`src/rtl/argmax_pkg.sv`:
```
// Shared types and helpers for the streaming argmax: FSM state encoding,
// a width-agnostic strict greater-than and a ceiling-log2 helper.
package argmax_pkg;

  typedef enum logic [1:0] {
    IDLE = 2'd0,
    SCAN = 2'd1,
    DONE = 2'd2
  } state_e;

  // Operands are widened to GT_W by the caller so one compare serves any DATA_W <= 64
  localparam int GT_W = 64;

  function automatic int clog2(input int n);
    int r;
    r = 1;
    for (int k = 1; k < 31; k++) begin
      if ((1 << k) < n) r = k + 1;
    end
    return r;
  endfunction

  function automatic logic gt(input logic [GT_W-1:0] a,
                              input logic [GT_W-1:0] b,
                              input logic            signed_mode);
    if (signed_mode) return $signed(a) > $signed(b);
    return a > b;
  endfunction

endpackage

```
`src/rtl/argmax_lane_cmp.sv`:
```
// Combinational reduction of one group of LANES scores to a local best (and,
// with ARGMAX_MARGIN_EN, a local second best). Masked lanes never win.
module argmax_lane_cmp
  import argmax_pkg::*;
#(
  parameter int DATA_W = 26,
  parameter int LANES  = 1,
  parameter int IDX_W  = 4,
  parameter bit SIGNED = 1'b1
) (
  input  logic [LANES*DATA_W-1:0] i_vals,
  input  logic [LANES-1:0]        i_mask,
  input  logic [IDX_W-1:0]        i_base_idx,
  output logic [DATA_W-1:0]       o_best_val,
  output logic [IDX_W-1:0]        o_best_idx
`ifdef ARGMAX_MARGIN_EN
  ,
  output logic [DATA_W-1:0]       o_sec_val,
  output logic                    o_sec_vld
`endif
);

  function automatic logic [GT_W-1:0] widen(input logic [DATA_W-1:0] v);
    logic [GT_W-1:0] r;
    r = {GT_W{SIGNED & v[DATA_W-1]}};
    r[DATA_W-1:0] = v;
    return r;
  endfunction

  logic [DATA_W-1:0] w_lane;
  logic              w_any;

  // Ascending scan with strict greater-than keeps the lowest index on ties
  always_comb begin
    w_lane     = '0;
    w_any      = 1'b0;
    o_best_val = '0;
    o_best_idx = '0;
`ifdef ARGMAX_MARGIN_EN
    o_sec_val  = '0;
    o_sec_vld  = 1'b0;
`endif
    for (int j = 0; j < LANES; j++) begin
      w_lane = i_vals[j*DATA_W +: DATA_W];
      if (i_mask[j]) begin
        if (!w_any || gt(widen(w_lane), widen(o_best_val), SIGNED)) begin
`ifdef ARGMAX_MARGIN_EN
          if (w_any) begin
            o_sec_val = o_best_val;
            o_sec_vld = 1'b1;
          end
`endif
          o_best_val = w_lane;
          o_best_idx = i_base_idx + IDX_W'(j);
          w_any      = 1'b1;
        end
`ifdef ARGMAX_MARGIN_EN
        else if (!o_sec_vld || gt(widen(w_lane), widen(o_sec_val), SIGNED)) begin
          o_sec_val = w_lane;
          o_sec_vld = 1'b1;
        end
`endif
      end
    end
  end

endmodule

```
`src/rtl/argmax_stream.sv`:
```
// Sequential argmax over NUM_CH scores, LANES per cycle, with valid/ready on
// both sides. Define ARGMAX_MARGIN_EN to add the best-minus-second out_margin.
//
//   state | meaning
//   IDLE  | waiting for a vector, in_ready high
//   SCAN  | comparing one group of LANES scores per cycle
//   DONE  | result held on out_* until out_ready
module argmax_stream
  import argmax_pkg::*;
#(
  parameter int NUM_CH = 10,
  parameter int DATA_W = 26,
  parameter int LANES  = 1,
  parameter bit SIGNED = 1'b1,
  parameter int IDX_W  = $clog2(NUM_CH)
) (
  input  logic                     clk,
  input  logic                     GlobalReset,
  input  logic                     in_valid,
  output logic                     in_ready,
  input  logic [NUM_CH*DATA_W-1:0] in_vec,
  output logic                     out_valid,
  input  logic                     out_ready,
  output logic [IDX_W-1:0]         out_index,
  output logic [DATA_W-1:0]        out_value,
  output logic                     busy
`ifdef ARGMAX_MARGIN_EN
  ,
  output logic [DATA_W:0]          out_margin
`endif
);

  localparam int G     = (NUM_CH + LANES - 1) / LANES;
  localparam int GRP_W = clog2(G + 1);
  localparam int PAD_W = G * LANES * DATA_W;

  localparam logic [1:0] ST_IDLE = IDLE;
  localparam logic [1:0] ST_SCAN = SCAN;
  localparam logic [1:0] ST_DONE = DONE;

  function automatic logic [GT_W-1:0] widen(input logic [DATA_W-1:0] v);
    logic [GT_W-1:0] r;
    r = {GT_W{SIGNED & v[DATA_W-1]}};
    r[DATA_W-1:0] = v;
    return r;
  endfunction

  logic [1:0]               r_state;
  logic [GRP_W-1:0]         r_grp;
  logic [NUM_CH*DATA_W-1:0] r_vec;
  logic [DATA_W-1:0]        r_best_val;
  logic [IDX_W-1:0]         r_best_idx;
  logic [IDX_W-1:0]         r_out_idx;
  logic [DATA_W-1:0]        r_out_val;

  logic [PAD_W-1:0]         w_pad;
  logic [LANES*DATA_W-1:0]  w_grp_vals;
  logic [LANES-1:0]         w_mask;
  logic [IDX_W-1:0]         w_base_idx;
  int                       w_base;
  logic [DATA_W-1:0]        w_lc_val;
  logic [IDX_W-1:0]         w_lc_idx;
  logic                     w_take_local;
  logic [DATA_W-1:0]        w_nxt_val;
  logic [IDX_W-1:0]         w_nxt_idx;

`ifdef ARGMAX_MARGIN_EN
  logic [DATA_W-1:0]        r_sec_val;
  logic                     r_sec_vld;
  logic [DATA_W:0]          r_out_margin;
  logic [DATA_W-1:0]        w_lc_sec;
  logic                     w_lc_sec_vld;
  logic [DATA_W-1:0]        w_nxt_sec;
  logic                     w_nxt_sec_vld;
  logic [DATA_W:0]          w_margin;
`endif

  // Padding lanes past NUM_CH read zeros and are masked off
  always_comb begin
    w_pad = '0;
    w_pad[NUM_CH*DATA_W-1:0] = r_vec;
    w_grp_vals = w_pad[int'(r_grp)*LANES*DATA_W +: LANES*DATA_W];
    w_base     = int'(r_grp) * LANES;
    w_base_idx = IDX_W'(w_base);
    w_mask     = '0;
    for (int j = 0; j < LANES; j++) begin
      w_mask[j] = (w_base + j) < NUM_CH;
    end
  end

  argmax_lane_cmp #(
    .DATA_W (DATA_W),
    .LANES  (LANES),
    .IDX_W  (IDX_W),
    .SIGNED (SIGNED)
  ) u_lane_cmp (
    .i_vals     (w_grp_vals),
    .i_mask     (w_mask),
    .i_base_idx (w_base_idx),
    .o_best_val (w_lc_val),
    .o_best_idx (w_lc_idx)
`ifdef ARGMAX_MARGIN_EN
    ,
    .o_sec_val  (w_lc_sec),
    .o_sec_vld  (w_lc_sec_vld)
`endif
  );

  // Running best is kept on ties so earlier groups win
  always_comb begin
    w_take_local = (r_grp == '0) || gt(widen(w_lc_val), widen(r_best_val), SIGNED);
    w_nxt_val    = w_take_local ? w_lc_val : r_best_val;
    w_nxt_idx    = w_take_local ? w_lc_idx : r_best_idx;
`ifdef ARGMAX_MARGIN_EN
    w_nxt_sec     = r_sec_val;
    w_nxt_sec_vld = 1'b1;
    if (r_grp == '0) begin
      w_nxt_sec     = w_lc_sec;
      w_nxt_sec_vld = w_lc_sec_vld;
    end else if (w_take_local) begin
      w_nxt_sec = (w_lc_sec_vld && gt(widen(w_lc_sec), widen(r_best_val), SIGNED))
                  ? w_lc_sec : r_best_val;
    end else begin
      w_nxt_sec = (!r_sec_vld || gt(widen(w_lc_val), widen(r_sec_val), SIGNED))
                  ? w_lc_val : r_sec_val;
    end
    w_margin = {SIGNED & w_nxt_val[DATA_W-1], w_nxt_val}
             - {SIGNED & w_nxt_sec[DATA_W-1], w_nxt_sec};
`endif
  end

  always_ff @(posedge clk) begin
    if (GlobalReset) begin
      r_state   <= ST_IDLE;
      r_grp     <= '0;
      r_out_idx <= '0;
      r_out_val <= '0;
`ifdef ARGMAX_MARGIN_EN
      r_out_margin <= '0;
`endif
    end else begin
      case (r_state)
        ST_IDLE: begin
          if (in_valid) begin
            r_vec   <= in_vec;
            r_grp   <= '0;
            r_state <= ST_SCAN;
          end
        end
        ST_SCAN: begin
          r_best_val <= w_nxt_val;
          r_best_idx <= w_nxt_idx;
`ifdef ARGMAX_MARGIN_EN
          r_sec_val  <= w_nxt_sec;
          r_sec_vld  <= w_nxt_sec_vld;
`endif
          if (r_grp == GRP_W'(G - 1)) begin
            r_out_idx <= w_nxt_idx;
            r_out_val <= w_nxt_val;
`ifdef ARGMAX_MARGIN_EN
            r_out_margin <= w_margin;
`endif
            r_state   <= ST_DONE;
          end else begin
            r_grp <= r_grp + GRP_W'(1);
          end
        end
        ST_DONE: begin
          if (out_ready) r_state <= ST_IDLE;
        end
        default: r_state <= ST_IDLE;
      endcase
    end
  end

  assign in_ready  = (r_state == ST_IDLE) && !GlobalReset;
  assign out_valid = (r_state == ST_DONE);
  assign busy      = (r_state != ST_IDLE);
  assign out_index = r_out_idx;
  assign out_value = r_out_val;
`ifdef ARGMAX_MARGIN_EN
  assign out_margin = r_out_margin;
`endif

endmodule

```
`config.mk`:
```
export PLATFORM = ihp-sg13g2
export DESIGN_NAME = argmax_stream
export DESIGN_NICKNAME = d
export VERILOG_FILES = /design/src/rtl/argmax_pkg.sv /design/src/rtl/argmax_lane_cmp.sv /design/src/rtl/argmax_stream.sv
export SDC_FILE = /design/constraint.sdc
export NUM_CORES = 1
export LEC_CHECK = 0
export BUFFER_PORTS_ARGS = -buffer_cell sg13g2_buf_4
export CAP_MARGIN = 20
export CORE_UTILIZATION = 40
export CTS_BUF_LIST = sg13g2_buf_16
export CTS_CLUSTER_SIZE = 6
export DETAILED_ROUTE_END_ITERATION = 7
export GPL_TIMING_DRIVEN = 0
export HOLD_SLACK_MARGIN = 0.15
export PLACE_DENSITY = 0.58
export REMOVE_ABC_BUFFERS = 1
export SYNTH_ARGS = -nofsm -noshare
export SYNTH_HDL_FRONTEND = slang
export SYNTH_SLANG_ARGS = --single-unit
```
`constraint.sdc`:
```
create_clock -name clk -period 7.38 [get_ports clk]
set_clock_uncertainty 0.15 [all_clocks]
set_input_delay 1.476 -clock clk [delete_from_list [all_inputs] [get_ports clk]]
set_output_delay 1.476 -clock clk [all_outputs]
set_load 0.02 [all_outputs]
```
# == Word-level counts from Yosys, hierarchy flattened ==
# Index checks and enable logic that the tools add are counted.
# op_classes
div,0
order_cmp,2
bitwise,1
n_mul,1
n_shift,1
n_eq_ne,7
n_mux,11
n_reduce_logical,12
addsub,1
# ops
operator,n
variable part select 260 x 10 -> 26 bit,1
2-to-1 mux 26 bit,2
greater-than comparator 26 bit,1
2-to-1 mux 4 bit,4
AND reduction 3 bit,3
multiplier 4 x 4 -> 8 bit (second input constant),1
case mux 4 bit (2 select lines),1
2-to-1 mux 2 bit,3
!= test 2 bit (second input constant),3
case mux 2 bit (3 select lines),1
adder 4 x 1 -> 4 bit (second input constant),1
equality test 4 bit (second input constant),1
zero test 4 bit,1
less-than comparator 4 bit (second input constant),1
AND reduction 2 bit,2
nonzero test 2 bit,2
equality test 2 x 1 -> 1 bit (second input constant),1
equality test 2 bit (second input constant),1
zero test 2 bit,1
!= test 2 x 1 -> 1 bit (second input constant),1
logical AND 1 bit,1
zero test 1 bit,1
logical OR 1 bit,1
inverter 1 bit,1
# totals
mem_bits_ro,0
latchBits,0
out_inout_bits,33
regBits,326
mem_count,0
word_cells,43
input_bits,264
ramBits,0

# == Depth between registers and ports, before layout ==
# Gate-level depths: netlist (run 1).
# logic_depth
depth_word,6
mapped_depth,20
mapped_depth_nobuf,11

# == Modules after synthesis ==
# From an unflattened synthesis (run 1), not the netlist that was laid out.
# hier_totals
cells_unflattened,1172
area_unflattened_um2,28038.7
# modules_own_cells
mod,seq_area_each_um2,area_each_um2,instances,cells_each
argmax_stream,15970.3,27695.8,1,1139
argmax_lane_cmp,0.0,342.9,1,33

# == Worst setup path before layout (run 1) ==
# Ideal clock, no wire load.
# synth_path
path_kind,in2out
from,in GlobalReset
to,out in_ready
path_stages,1
t_required_ns,5.754
arrival_time_ns,1.640
path_slack_ns,4.114
path_cell_list,nor2_1
# synth_via
elab_chain_cells,2
# synth_lines
element,line,text
from (decl),argmax_stream.sv:18,"input logic GlobalReset,"
zero test 1 bit,argmax_stream.sv:176,assign in_ready = (r_state == ST_IDLE) && !GlobalReset;
logical AND 1 bit,argmax_stream.sv:176,
to (decl),argmax_stream.sv:20,"output logic in_ready,"
# Every way passes these cells.

# == Worst setup path in the final report (run 1) ==
# layout_path
from,reg r_grp[1]
to,reg r_best_val[20]
# layout_via
elab_chain_cells,6
# layout_lines
element,line,text
from (decl),argmax_stream.sv:49,logic [GRP_W-1:0] r_grp;
from (signal assigned),argmax_stream.sv:165,r_grp <= r_grp + GRP_W'(1);
multiplier 4 x 4 -> 8 bit,argmax_stream.sv:82,w_grp_vals = w_pad[int'(r_grp)*LANES*DATA_W +: LANES*DATA_W];
variable part select 260 x 10 -> 26 bit,argmax_stream.sv:82,
2-to-1 mux 26 bit,argmax_lane_cmp.sv:45,if (i_mask[j]) begin
greater-than comparator 26 bit,argmax_pkg.sv:26,if (signed_mode) return $signed(a) > $signed(b);
logical OR 1 bit,argmax_stream.sv:111,"w_take_local = (r_grp == '0) || gt(widen(w_lc_val), widen(r_best_val), SIGNED);"
2-to-1 mux 26 bit (*),argmax_stream.sv:112,w_nxt_val = w_take_local ? w_lc_val : r_best_val;
to (signal assigned),argmax_stream.sv:151,r_best_val <= w_nxt_val;
to (decl),argmax_stream.sv:51,logic [DATA_W-1:0] r_best_val;
# Every way passes the cells marked *; elsewhere a longest branch is shown, timed or not.
# A chain may end at the register's enable or synchronous reset.

==> impl_metrics.env, run 1 <==
export IMPL_status="complete, no violations"
export IMPL_hold_depth=2
export IMPL_rsz0062_at_grt="no"
export IMPL_cts_buffers=64
export IMPL_initial_core_util=0.4078
export IMPL_ios=297
export IMPL_wire_per_inst_um=33.70
export IMPL_power_mw=5.623
export IMPL_setup_viol=0
export IMPL_regToRegSetupSlack_ns=2.01
export IMPL_diodes=0
export IMPL_arrival_ns=5.38
export IMPL_coreArea_sq_um=75250
export IMPL_synth_area_per_cell_sq_um=21.50
export IMPL_fmax_mhz=186.3
export IMPL_holdCritStartpoint="out_index[2]$_SDFFE_PP0P_"
export IMPL_syn_area_sq_um=30690
export IMPL_p_leak_nw=2526
export IMPL_clockBufferDepth=3
export IMPL_gp_congestion=0.5318
export IMPL_n_tap_cell=0
export IMPL_yosysUniqueCellTypes=41
export IMPL_grt_pass1_vias=13360
export IMPL_mostFrequentLayoutCells="mux2_1 (393), dfrbpq_1 (326), tiehi (326), buf_4 (296), buf_1 (155)"
export IMPL_cts_root_buffer_cell="buf_16"
export IMPL_synth_seq_cells=326
export IMPL_wl_mm=72.12
export IMPL_ys_warn_count=1
export IMPL_drtAntennaViolNets=0
export IMPL_drt_initial_drc_count=619
export IMPL_fill_cells=4087
export IMPL_clock_latency_ns=0.29
export IMPL_mostFrequentLayoutCell="mux2_1"
export IMPL_post_route_period_util=0.7272
export IMPL_syn_inst=1427
export IMPL_finalSetupTns_ns=0
export IMPL_via_per_inst=5.680
export IMPL_register_area_sq_um=15970
export IMPL_power_density_nw_per_um2=141.9
export IMPL_design_area_sq_um=39620
export IMPL_grt_max_degree=9
export IMPL_fin_nets=2404
export IMPL_rr_worst_depth=20
export IMPL_final_core_util=0.5265
export IMPL_first_pass_iters=5
export IMPL_reg2reg_from="r_grp[1]$_SDFFE_PP0P_"
export IMPL_track_usage=0.09569
export IMPL_dieArea_sq_um=97330
export IMPL_syn_to_final_growth_pct=29.10
export IMPL_port_buffer_count=296
export IMPL_yosysSeqAreaShare=0.5205
export IMPL_cap_violations=0
export IMPL_cp_end_kind="register"
export IMPL_holdWs_ns=0.1560
export IMPL_cts_sinks=326
export IMPL_cp_max_fo=8
export IMPL_fanout_violations=0
export IMPL_r2r_end="r_best_val[20]$_DFFE_PP_"
export IMPL_min_to="out_index[2]$_SDFFE_PP0P_"
export IMPL_grt_overflow=0
export IMPL_drc=0
export IMPL_synth_ff_type="dfrbpq_1"
export IMPL_finalHoldViolCount=0
export IMPL_grt_pass1_wl_mm=104.8
export IMPL_dp_hpwl_mm=57.95
export IMPL_clk_pin_slew_ns=0.02
export IMPL_postPlaceCellArea_sq_um=36640
export IMPL_peakVddDrop_uv=1831
export IMPL_layout_drive_gt1_share=0.1771
export IMPL_antenna_found_initial=0
export IMPL_num_rows=72
export IMPL_relSlewSlack=0.6612
export IMPL_die_h_um=312.0
export IMPL_hp_class="reg2reg"
export IMPL_multi_input_area_sq_um=12570
export IMPL_cts_max_level=3
export IMPL_crit_type="reg2reg"
export IMPL_finalCriticalPeriod_ns=5.367
export IMPL_slew_viol_final=0
export IMPL_dr_total_vias=12160
export IMPL_tightest_slew_ns=0.8495
export IMPL_cts_tree="built"
export IMPL_cp_required_ns=7.39
export IMPL_die_w_um=312.0
export IMPL_startpoint_type="register"
[worst max-delay path by stage]
stage / startpoint / to / slack (ns)
after floorplan: GlobalReset / r_vec[0]$_DFFE_PP_ / -0.71
after global placement: GlobalReset / r_vec[10]$_DFFE_PP_ / -3.46
after detailed placement: r_grp[1]$_SDFFE_PP0P_ / r_best_val[8]$_DFFE_PP_ / 1.95
after CTS: r_grp[1]$_SDFFE_PP0P_ / r_best_val[8]$_DFFE_PP_ / 1.94
after global routing: r_grp[1]$_SDFFE_PP0P_ / r_best_val[3]$_DFFE_PP_ / 1.57
final: r_grp[1]$_SDFFE_PP0P_ / r_best_val[20]$_DFFE_PP_ / 2.01
[synth_stat cells (all sizes together) (12+ instances only)]
master | number | area [sq um]
o21ai | 71 | 644.1
nor3 | 48 | 450.0
inv | 55 | 308.4
nand2b | 14 | 132.5
nand4 | 41 | 446.3
mux4 | 12 | 457.2
xnor2 | 12 | 174.2
buf | 130 | 1825
a21oi | 23 | 214.1
dfrbpq | 326 | 15970
nand3 | 61 | 553.4
nand3b | 26 | 330.2
mux2 | 394 | 7151
nor2 | 89 | 653.2
a221oi | 17 | 246.8
a22oi | 12 | 130.2
nand2 | 36 | 264.9
[worst max-delay path, cell delays in order (launching register included)]
cell	delay (ns)
dfrbpq_1	0.17
buf_1	0.20
buf_1	0.33
nand2b_1	0.26
buf_1	0.34
buf_1	0.36
o21ai_1	0.13
nor4_1	0.66
or2_1	0.25
a22oi_1	0.10
a22oi_1	0.10
a221oi_1	0.13
a221oi_1	0.33
or2_1	0.14
buf_1	0.13
buf_1	0.25
buf_1	0.25
and3_2	0.18
buf_1	0.21
buf_1	0.31
mux2_1	0.23
[stage by stage]
step,worst slack [ns],instances
final,2.013,2140
after CTS,1.940,2140
after detailed placement,1.950,2073
after global routing,1.569,2140
after global placement,-3.459,1918
after floorplan,-0.7104,1622
[metal layers]
metal / vias up / GRT usage / wire length [um]
Metal1: 6485 / - / -
Metal2: 5497 / 0.2275 / 37830
Metal3: 171 / 0.1604 / 33140
Metal4: 2 / 0.0009579 / 1138
Metal5: - / 0 / 7
[flip-flops by register name, summed over array words and instances, names as in the netlist]
| register | flops |
|---|---|
| r_grp | 4 |
| r_best_val | 26 |
| r_vec | 260 |
| out_index | 4 |
| out_value | 26 |
| r_state | 2 |
| r_best_idx | 4 |
[timing repair]
item,in CTS,in global routing
setup buffers,0,0
resized for setup,0,0
hold buffers,1,0
endpoints found under the hold margin,1,0
[cells by family after synthesis]
kind of cell / share of synthesized area
flip-flops: 0.5205
buffers and inverters: 0.06954
other: 0.0002365
AO/OA/AOI/OAI: 0.04439
AND/OR/NAND/NOR: 0.1118
XOR/XNOR: 0.005677
multiplexers: 0.2479
[where the power goes]
| group | total, mW | switching, mW | internal [mW] |
|---|---|---|---|
| registers | 2.94 | 0.127 | 2.81 |
| clock network | 1.88 | 0.595 | 1.28 |
| logic | 0.810 | 0.365 | 0.445 |
| total | 5.62 | 1.09 | 4.53 |
[cell type report]
class / instances / area share
clock buffer: 65 / 0.07443
clock inverter: 1 / 0.0002748
inverter: 55 / 0.007786
multi-input combinational: 915 / 0.3174
sequential: 326 / 0.4031
tie: 326 / 0.05972
timing repair buffer: 452 / 0.1373
(Power assumes the default switching activity.)
==> inputs of run 2 (changes only) <==
--- a/config.mk
+++ b/config.mk
@@ -5,6 +5,7 @@
 export SDC_FILE = /design/constraint.sdc
 export NUM_CORES = 1
 export LEC_CHECK = 0
+export ABC_AREA = 1
 export BUFFER_PORTS_ARGS = -buffer_cell sg13g2_buf_4
 export CAP_MARGIN = 20
 export CORE_UTILIZATION = 40
@@ -13,7 +14,7 @@
 export DETAILED_ROUTE_END_ITERATION = 7
 export GPL_TIMING_DRIVEN = 0
 export HOLD_SLACK_MARGIN = 0.15
-export PLACE_DENSITY = 0.58
+export PLACE_DENSITY = 0.61
 export REMOVE_ABC_BUFFERS = 1
 export SYNTH_ARGS = -nofsm -noshare
 export SYNTH_HDL_FRONTEND = slang
==> constraint.sdc (replaced) <==
create_clock -name clk -period 4.9 [get_ports clk]
set_clock_uncertainty 0.15 [all_clocks]
set_input_delay 0.98 -clock clk [delete_from_list [all_inputs] [get_ports clk]]
set_output_delay 0.98 -clock clk [all_outputs]
set_load 0.02 [all_outputs]
==> impl_metrics.env, run 2 <==
export IMPL_synth_seq_cells=326
export IMPL_synth_area_top_cells="dfrbpq_1 (56%), mux2_1 (13%), a21oi_1 (5.4%)"
export IMPL_drtAntennaViolNets=0
export IMPL_cts_setup_buffers=0
export IMPL_wl_mm=70.01
export IMPL_ys_warn_count=1
export IMPL_status="complete, no violations"
export IMPL_synth_area_per_cell_sq_um=18.47
export IMPL_cp_max_fo=8
export IMPL_synth_ff_type="dfrbpq_1"
export IMPL_use_metal3=0.1694
export IMPL_syn_to_final_growth_pct=35.45
export IMPL_holdCritStartpoint="r_vec[84]$_DFFE_PP_"
export IMPL_first_pass_iters=4
export IMPL_grt_overflow=0
export IMPL_regMostFlops="r_vec"
export IMPL_slowest_stage="buf_1"
export IMPL_reg2reg_from="r_grp[1]$_SDFFE_PP0P_"
export IMPL_fin_nets=2604
export IMPL_cp_required_ns=4.91
export IMPL_clockBufferDepth=3
export IMPL_r2r_end="out_value[15]$_SDFFE_PP0P_"
export IMPL_mostFrequentLayoutCell="tiehi"
export IMPL_largest_reg_flops=260
export IMPL_min_to="r_vec[84]$_DFFE_PP_"
export IMPL_final_cells=2340
export IMPL_num_rows=70
export IMPL_via_per_inst=5.406
export IMPL_die_h_um=303.0
export IMPL_grt_pass1_vias=13760
export IMPL_post_route_period_util=0.8909
export IMPL_peakVddDrop_uv=7178
export IMPL_fill_cells=3836
export IMPL_arrival_ns=4.37
export IMPL_postPlaceCellArea_sq_um=35310
export IMPL_finalCriticalPeriod_ns=4.365
export IMPL_mostFrequentLayoutCells="tiehi (326), dfrbpq_1 (325), buf_4 (296), mux2_1 (200), a21oi_1 (170)"
export IMPL_cts_tree="built"
export IMPL_synth_largest_area_cell="dfrbpq_1"
export IMPL_wire_per_inst_um=29.92
export IMPL_syn_inst=1556
export IMPL_regToRegSetupSlack_ns=0.53
export IMPL_drc=0
export IMPL_diodes=0
export IMPL_grt_pass1_wl_mm=104.3
export IMPL_cp_end_kind="register"
export IMPL_ios=297
export IMPL_gp_congestion=0.5436
export IMPL_synth_top_area_share=0.5559
export IMPL_relSlewSlack=0.8525
export IMPL_clock_latency_ns=0.29
export IMPL_rr_worst_depth=37
export IMPL_dieArea_sq_um=91820
export IMPL_synth_most_common_cell="dfrbpq_1"
export IMPL_rsz0062_at_grt="no"
export IMPL_yosysUniqueCellTypes=32
export IMPL_dp_hpwl_mm=56.41
export IMPL_drt_initial_drc_count=604
export IMPL_initial_core_util=0.4062
export IMPL_antenna_found_initial=0
export IMPL_worst_path_largest_cell_delay_ns=0.32
export IMPL_cts_root_buffer_cell="buf_16"
export IMPL_crit_type="reg2reg"
export IMPL_design_area_sq_um=38920
export IMPL_die_w_um=303.0
export IMPL_hold_depth=2
export IMPL_n_tap_cell=0
export IMPL_dr_total_vias=12650
export IMPL_use_metal4=0.002074
export IMPL_setup_viol=0
export IMPL_clk_pin_slew_ns=0.02
export IMPL_cap_violations=0
export IMPL_worstSetupStartpoint="r_grp[1]$_SDFFE_PP0P_"
export IMPL_tightest_slew_ns=0.3700
export IMPL_layout_drive_gt1_share=0.1927
export IMPL_synth_commonest_cells="dfrbpq_1 (326), mux2_1 (200), a21oi_1 (170)"
export IMPL_slew_viol_final=0
export IMPL_p_leak_nw=2285
export IMPL_grt_use_metal2=0.2328
export IMPL_coreArea_sq_um=70740
export IMPL_fanout_violations=0
export IMPL_power_density_nw_per_um2=212.7
export IMPL_path_common_cell="nand2_1"
export IMPL_syn_area_sq_um=28730
export IMPL_track_usage=0.09959
export IMPL_port_buffer_count=296
export IMPL_cts_sinks=326
export IMPL_finalHoldViolCount=0
export IMPL_fmax_mhz=229.1
export IMPL_yosysSeqAreaShare=0.5559
export IMPL_grt_max_degree=9
export IMPL_placedCellCount=2235
export IMPL_startpoint_type="register"
export IMPL_cts_buffers=64
export IMPL_hp_class="reg2reg"
export IMPL_grt_busiest_layer="Metal2"
export IMPL_cts_max_level=3
-- run 2: worst max path at each step --
stage,cells past startpoint,endpoint,slack [ns]
after floorplan,3,r_vec[0]$_DFFE_PP_,-2.93
final,37,out_value[15]$_SDFFE_PP0P_,0.53
after global routing,37,r_best_val[17]$_DFFE_PP_,0.02
after global placement,4,r_vec[222]$_DFFE_PP_,-5.58
after CTS,38,out_value[13]$_SDFFE_PP0P_,0.08
after detailed placement,38,out_value[13]$_SDFFE_PP0P_,0.08
-- run 2: repair_timing --
| item | 4_1_cts | 5_1_grt |
|---|---|---|
| gates resized for setup | 0 | 3 |
| setup endpoints to repair | 0 | 56 |
| endpoints found under the hold margin | 40 | 0 |
| hold buffers | 40 | 0 |
-- run 2: final cells by class --
type                            instances  area (sq um)  area share
Inverter                              133         742.1     0.01907
Timing Repair Buffer                  496          6115      0.1571
Clock buffer                           65          2948     0.07576
Tie cell                              326          2366     0.06079
Sequential cell                       326         15970      0.4104
Clock inverter                          1         10.89   0.0002797
Multi-Input combinational cell        993         10760      0.2766
-- run 2: stage by stage --
step / power [mW] / setup slack (ns) / util / setup TNS, ns / hold slack, ns
after CTS: 8.316 / 0.08077 / 0.5502 / 0 / 0.1504
after global routing: 8.592 / 0.01811 / 0.5501 / 0 / 0.1626
after global placement: 5.628 / -5.580 / 0.4826 / -1526.05 / 0.1283
after detailed placement: 5.423 / 0.07851 / 0.4991 / 0 / 0.1303
final: 8.279 / 0.5348 / 0.5501 / 0 / 0.1445
after floorplan: 5.188 / -2.927 / - / -753.81 / 0.1169
-- run 2: metal layers --
layer / up-vias / wire length (um)
Metal1: 6780 / -
Metal2: 5688 / 35780
Metal3: 183 / 33030
Metal4: 0 / 1202
Metal5: - / 0
-- run 2: cells by family (layout without fill, tap and decap cells) --
family | count (synthesis) | in the layout | share of synthesized area
muxes | 200 | 200 | 0.1263
buffers and inverters | 236 | 695 | 0.06928
AOI/OAI and AO/OA | 356 | 356 | 0.1219
and+or+nand+nor | 434 | 434 | 0.1249
other | 1 | 326 | 0.0002526
xor gates and xnor gates | 3 | 3 | 0.001516
DFF | 326 | 326 | 0.5559
-- run 2: critical path, delay by kind of cell (launching register included) --
kind / cells / cell delay [ns]
compound gates: 2 / 0.14
buf+inv: 10 / 2.20
simple gates: 25 / 1.58
flops: 1 / 0.16
-- run 2: power breakdown --
part           total [mW]  internal (mW)  switching (mW)
clock network        2.82           1.93           0.897
registers            4.31           4.16           0.151
logic                1.15          0.555           0.594
total                8.28           6.64            1.64
==> inputs of run 3 (changes only) <==
--- a/config.mk
+++ b/config.mk
@@ -14,7 +14,6 @@
 export DETAILED_ROUTE_END_ITERATION = 7
 export GPL_TIMING_DRIVEN = 0
 export HOLD_SLACK_MARGIN = 0.15
-export PLACE_DENSITY = 0.61
 export REMOVE_ABC_BUFFERS = 1
 export SYNTH_ARGS = -nofsm -noshare
 export SYNTH_HDL_FRONTEND = slang
==> impl_metrics.env, run 3 (synthesized netlist as in run 2, its figures left out) <==
export IMPL_status="complete, no violations"
export IMPL_fin_nets=2604
export IMPL_cp_num_buf_inv=11
export IMPL_grt_pass1_wl_mm=104.2
export IMPL_multi_input_area_sq_um=10760
export IMPL_antenna_found_initial=0
export IMPL_ios=297
export IMPL_gp_congestion=0.5456
export IMPL_clockBufferDepth=3
export IMPL_fill_cells=3817
export IMPL_wire_per_inst_um=30.21
export IMPL_grt_max_degree=9
export IMPL_worst_path_largest_cell_delay_ns=0.28
export IMPL_setup_viol=0
export IMPL_cts_max_level=3
export IMPL_mostFrequentLayoutCells="tiehi (326), dfrbpq_1 (325), buf_4 (296), mux2_1 (200), a21oi_1 (170)"
export IMPL_port_buffer_count=296
export IMPL_crit_family="buffers and inverters"
export IMPL_wl_mm=70.68
export IMPL_grt_overflow=0
export IMPL_register_area_sq_um=15970
export IMPL_finalCriticalPeriod_ns=4.338
export IMPL_coreArea_sq_um=70740
export IMPL_cap_violations=0
export IMPL_drtAntennaViolNets=0
export IMPL_regMostFlops="r_vec"
export IMPL_dieArea_sq_um=91820
export IMPL_clock_latency_ns=0.28
export IMPL_post_route_period_util=0.8854
export IMPL_slew_viol_final=0
export IMPL_dp_slack_ns=-0.2452
export IMPL_power_density_nw_per_um2=212.9
export IMPL_rsz0062_at_grt="no"
export IMPL_drc=0
export IMPL_cts_tree="built"
export IMPL_arrival_ns=4.34
export IMPL_finalHoldViolCount=0
export IMPL_num_rows=70
export IMPL_drt_initial_drc_count=600
export IMPL_mostFrequentLayoutCell="tiehi"
export IMPL_cp_required_ns=4.90
export IMPL_n_tap_cell=0
export IMPL_cts_root_buffer_cell="buf_16"
export IMPL_track_usage=0.09979
export IMPL_syn_to_final_growth_pct=35.42
export IMPL_hp_class="reg2reg"
export IMPL_cp_end_kind="register"
export IMPL_dr_total_vias=12540
export IMPL_holdWs_ns=0.1442
export IMPL_die_h_um=303.0
export IMPL_p_leak_nw=2288
export IMPL_first_pass_iters=5
export IMPL_relSlewSlack=0.8428
export IMPL_path_common_cell="nand2_1"
export IMPL_tightest_slew_ns=0.3942
export IMPL_diodes=0
export IMPL_fanout_violations=0
export IMPL_initial_core_util=0.4062
export IMPL_largest_reg_flops=260
export IMPL_cp_max_fo=8
export IMPL_dp_hpwl_mm=56.48
export IMPL_fmax_mhz=230.5
export IMPL_cts_sinks=326
export IMPL_finalSetupTns_ns=0
export IMPL_clk_pin_slew_ns=0.02
export IMPL_layout_drive_gt1_share=0.1970
export IMPL_peakVddDrop_uv=3252
export IMPL_via_per_inst=5.358
export IMPL_startpoint_type="register"
export IMPL_setup_ws_ns=0.5617
export IMPL_slowest_stage="dfrbpq_2"
export IMPL_grt_pass1_vias=13620
export IMPL_die_w_um=303.0
export IMPL_cts_buffers=64
export IMPL_crit_type="reg2reg"
==> run 3: cell types whose count changed in the layout (fill, tap and decap cells not counted), sizes merged <==
cell	change
dlygate4sd3	-3
buf	+3
==> run 3: tightest hold or removal path, stage by stage, from the launching register on <==
cell	delay [ns]
dfrbpq_1	0.16
inv_1	0.04
a21oi_1	0.05
==> run 3: cell type report <==
| class | count | share of cell area |
|---|---|---|
| Clock buffer | 65 | 0.07578 |
| Clock inverter | 1 | 0.0002798 |
| Inverter | 133 | 0.01907 |
| Multi-Input combinational cell | 993 | 0.2767 |
| Sequential cell | 326 | 0.4105 |
| Tie cell | 326 | 0.06081 |
| Timing Repair Buffer | 496 | 0.1569 |
==> run 3: path summary, 6_finish.rpt <==
path	to	start	cells past startpoint	slack (ns)
max	r_best_val[3]$_DFFE_PP_	r_grp[0]$_SDFFE_PP0P_	36	0.56
min	r_vec[100]$_DFFE_PP_	r_vec[100]$_DFFE_PP_	2	0.14
max reg2reg	r_best_val[3]$_DFFE_PP_	r_grp[0]$_SDFFE_PP0P_	36	0.56
min reg2reg	r_vec[100]$_DFFE_PP_	r_vec[100]$_DFFE_PP_	2	0.14
==> run 3: repair_timing <==
action | 4_1_cts | 5_1_grt
setup buffers | 1 | 0
setup endpoints to repair | 32 | 56
pin swaps | 1 | 1
hold endpoints to repair | 37 | 0
resized for setup | 0 | 13
hold buffers | 37 | 0
==> run 3: where the power goes <==
group	total [mW]	switching [mW]	internal, mW
clock network	2.82	0.894	1.93
logic	1.15	0.601	0.552
registers	4.31	0.151	4.16
==> run 3: per-layer routing <==
layer / global-route usage / vias to the layer above / wire [um]
Metal1: - / 6797 / -
Metal5: 0 / - / 0
Metal3: 0.1662 / 162 / 32870
Metal2: 0.2390 / 5579 / 36850
Metal4: 0.0008296 / 0 / 959
==> run 3: through the flow <==
stage	power, mW	cells	cell area (sq um)	util
global route	8.583	2340	38910	0.5500
detailed placement	5.426	2237	35320	0.4993
floorplan	5.188	1778	29840	-
global placement	5.623	2074	34140	0.4826
finish	8.282	2340	38910	0.5500
CTS	8.312	2341	38890	0.5498
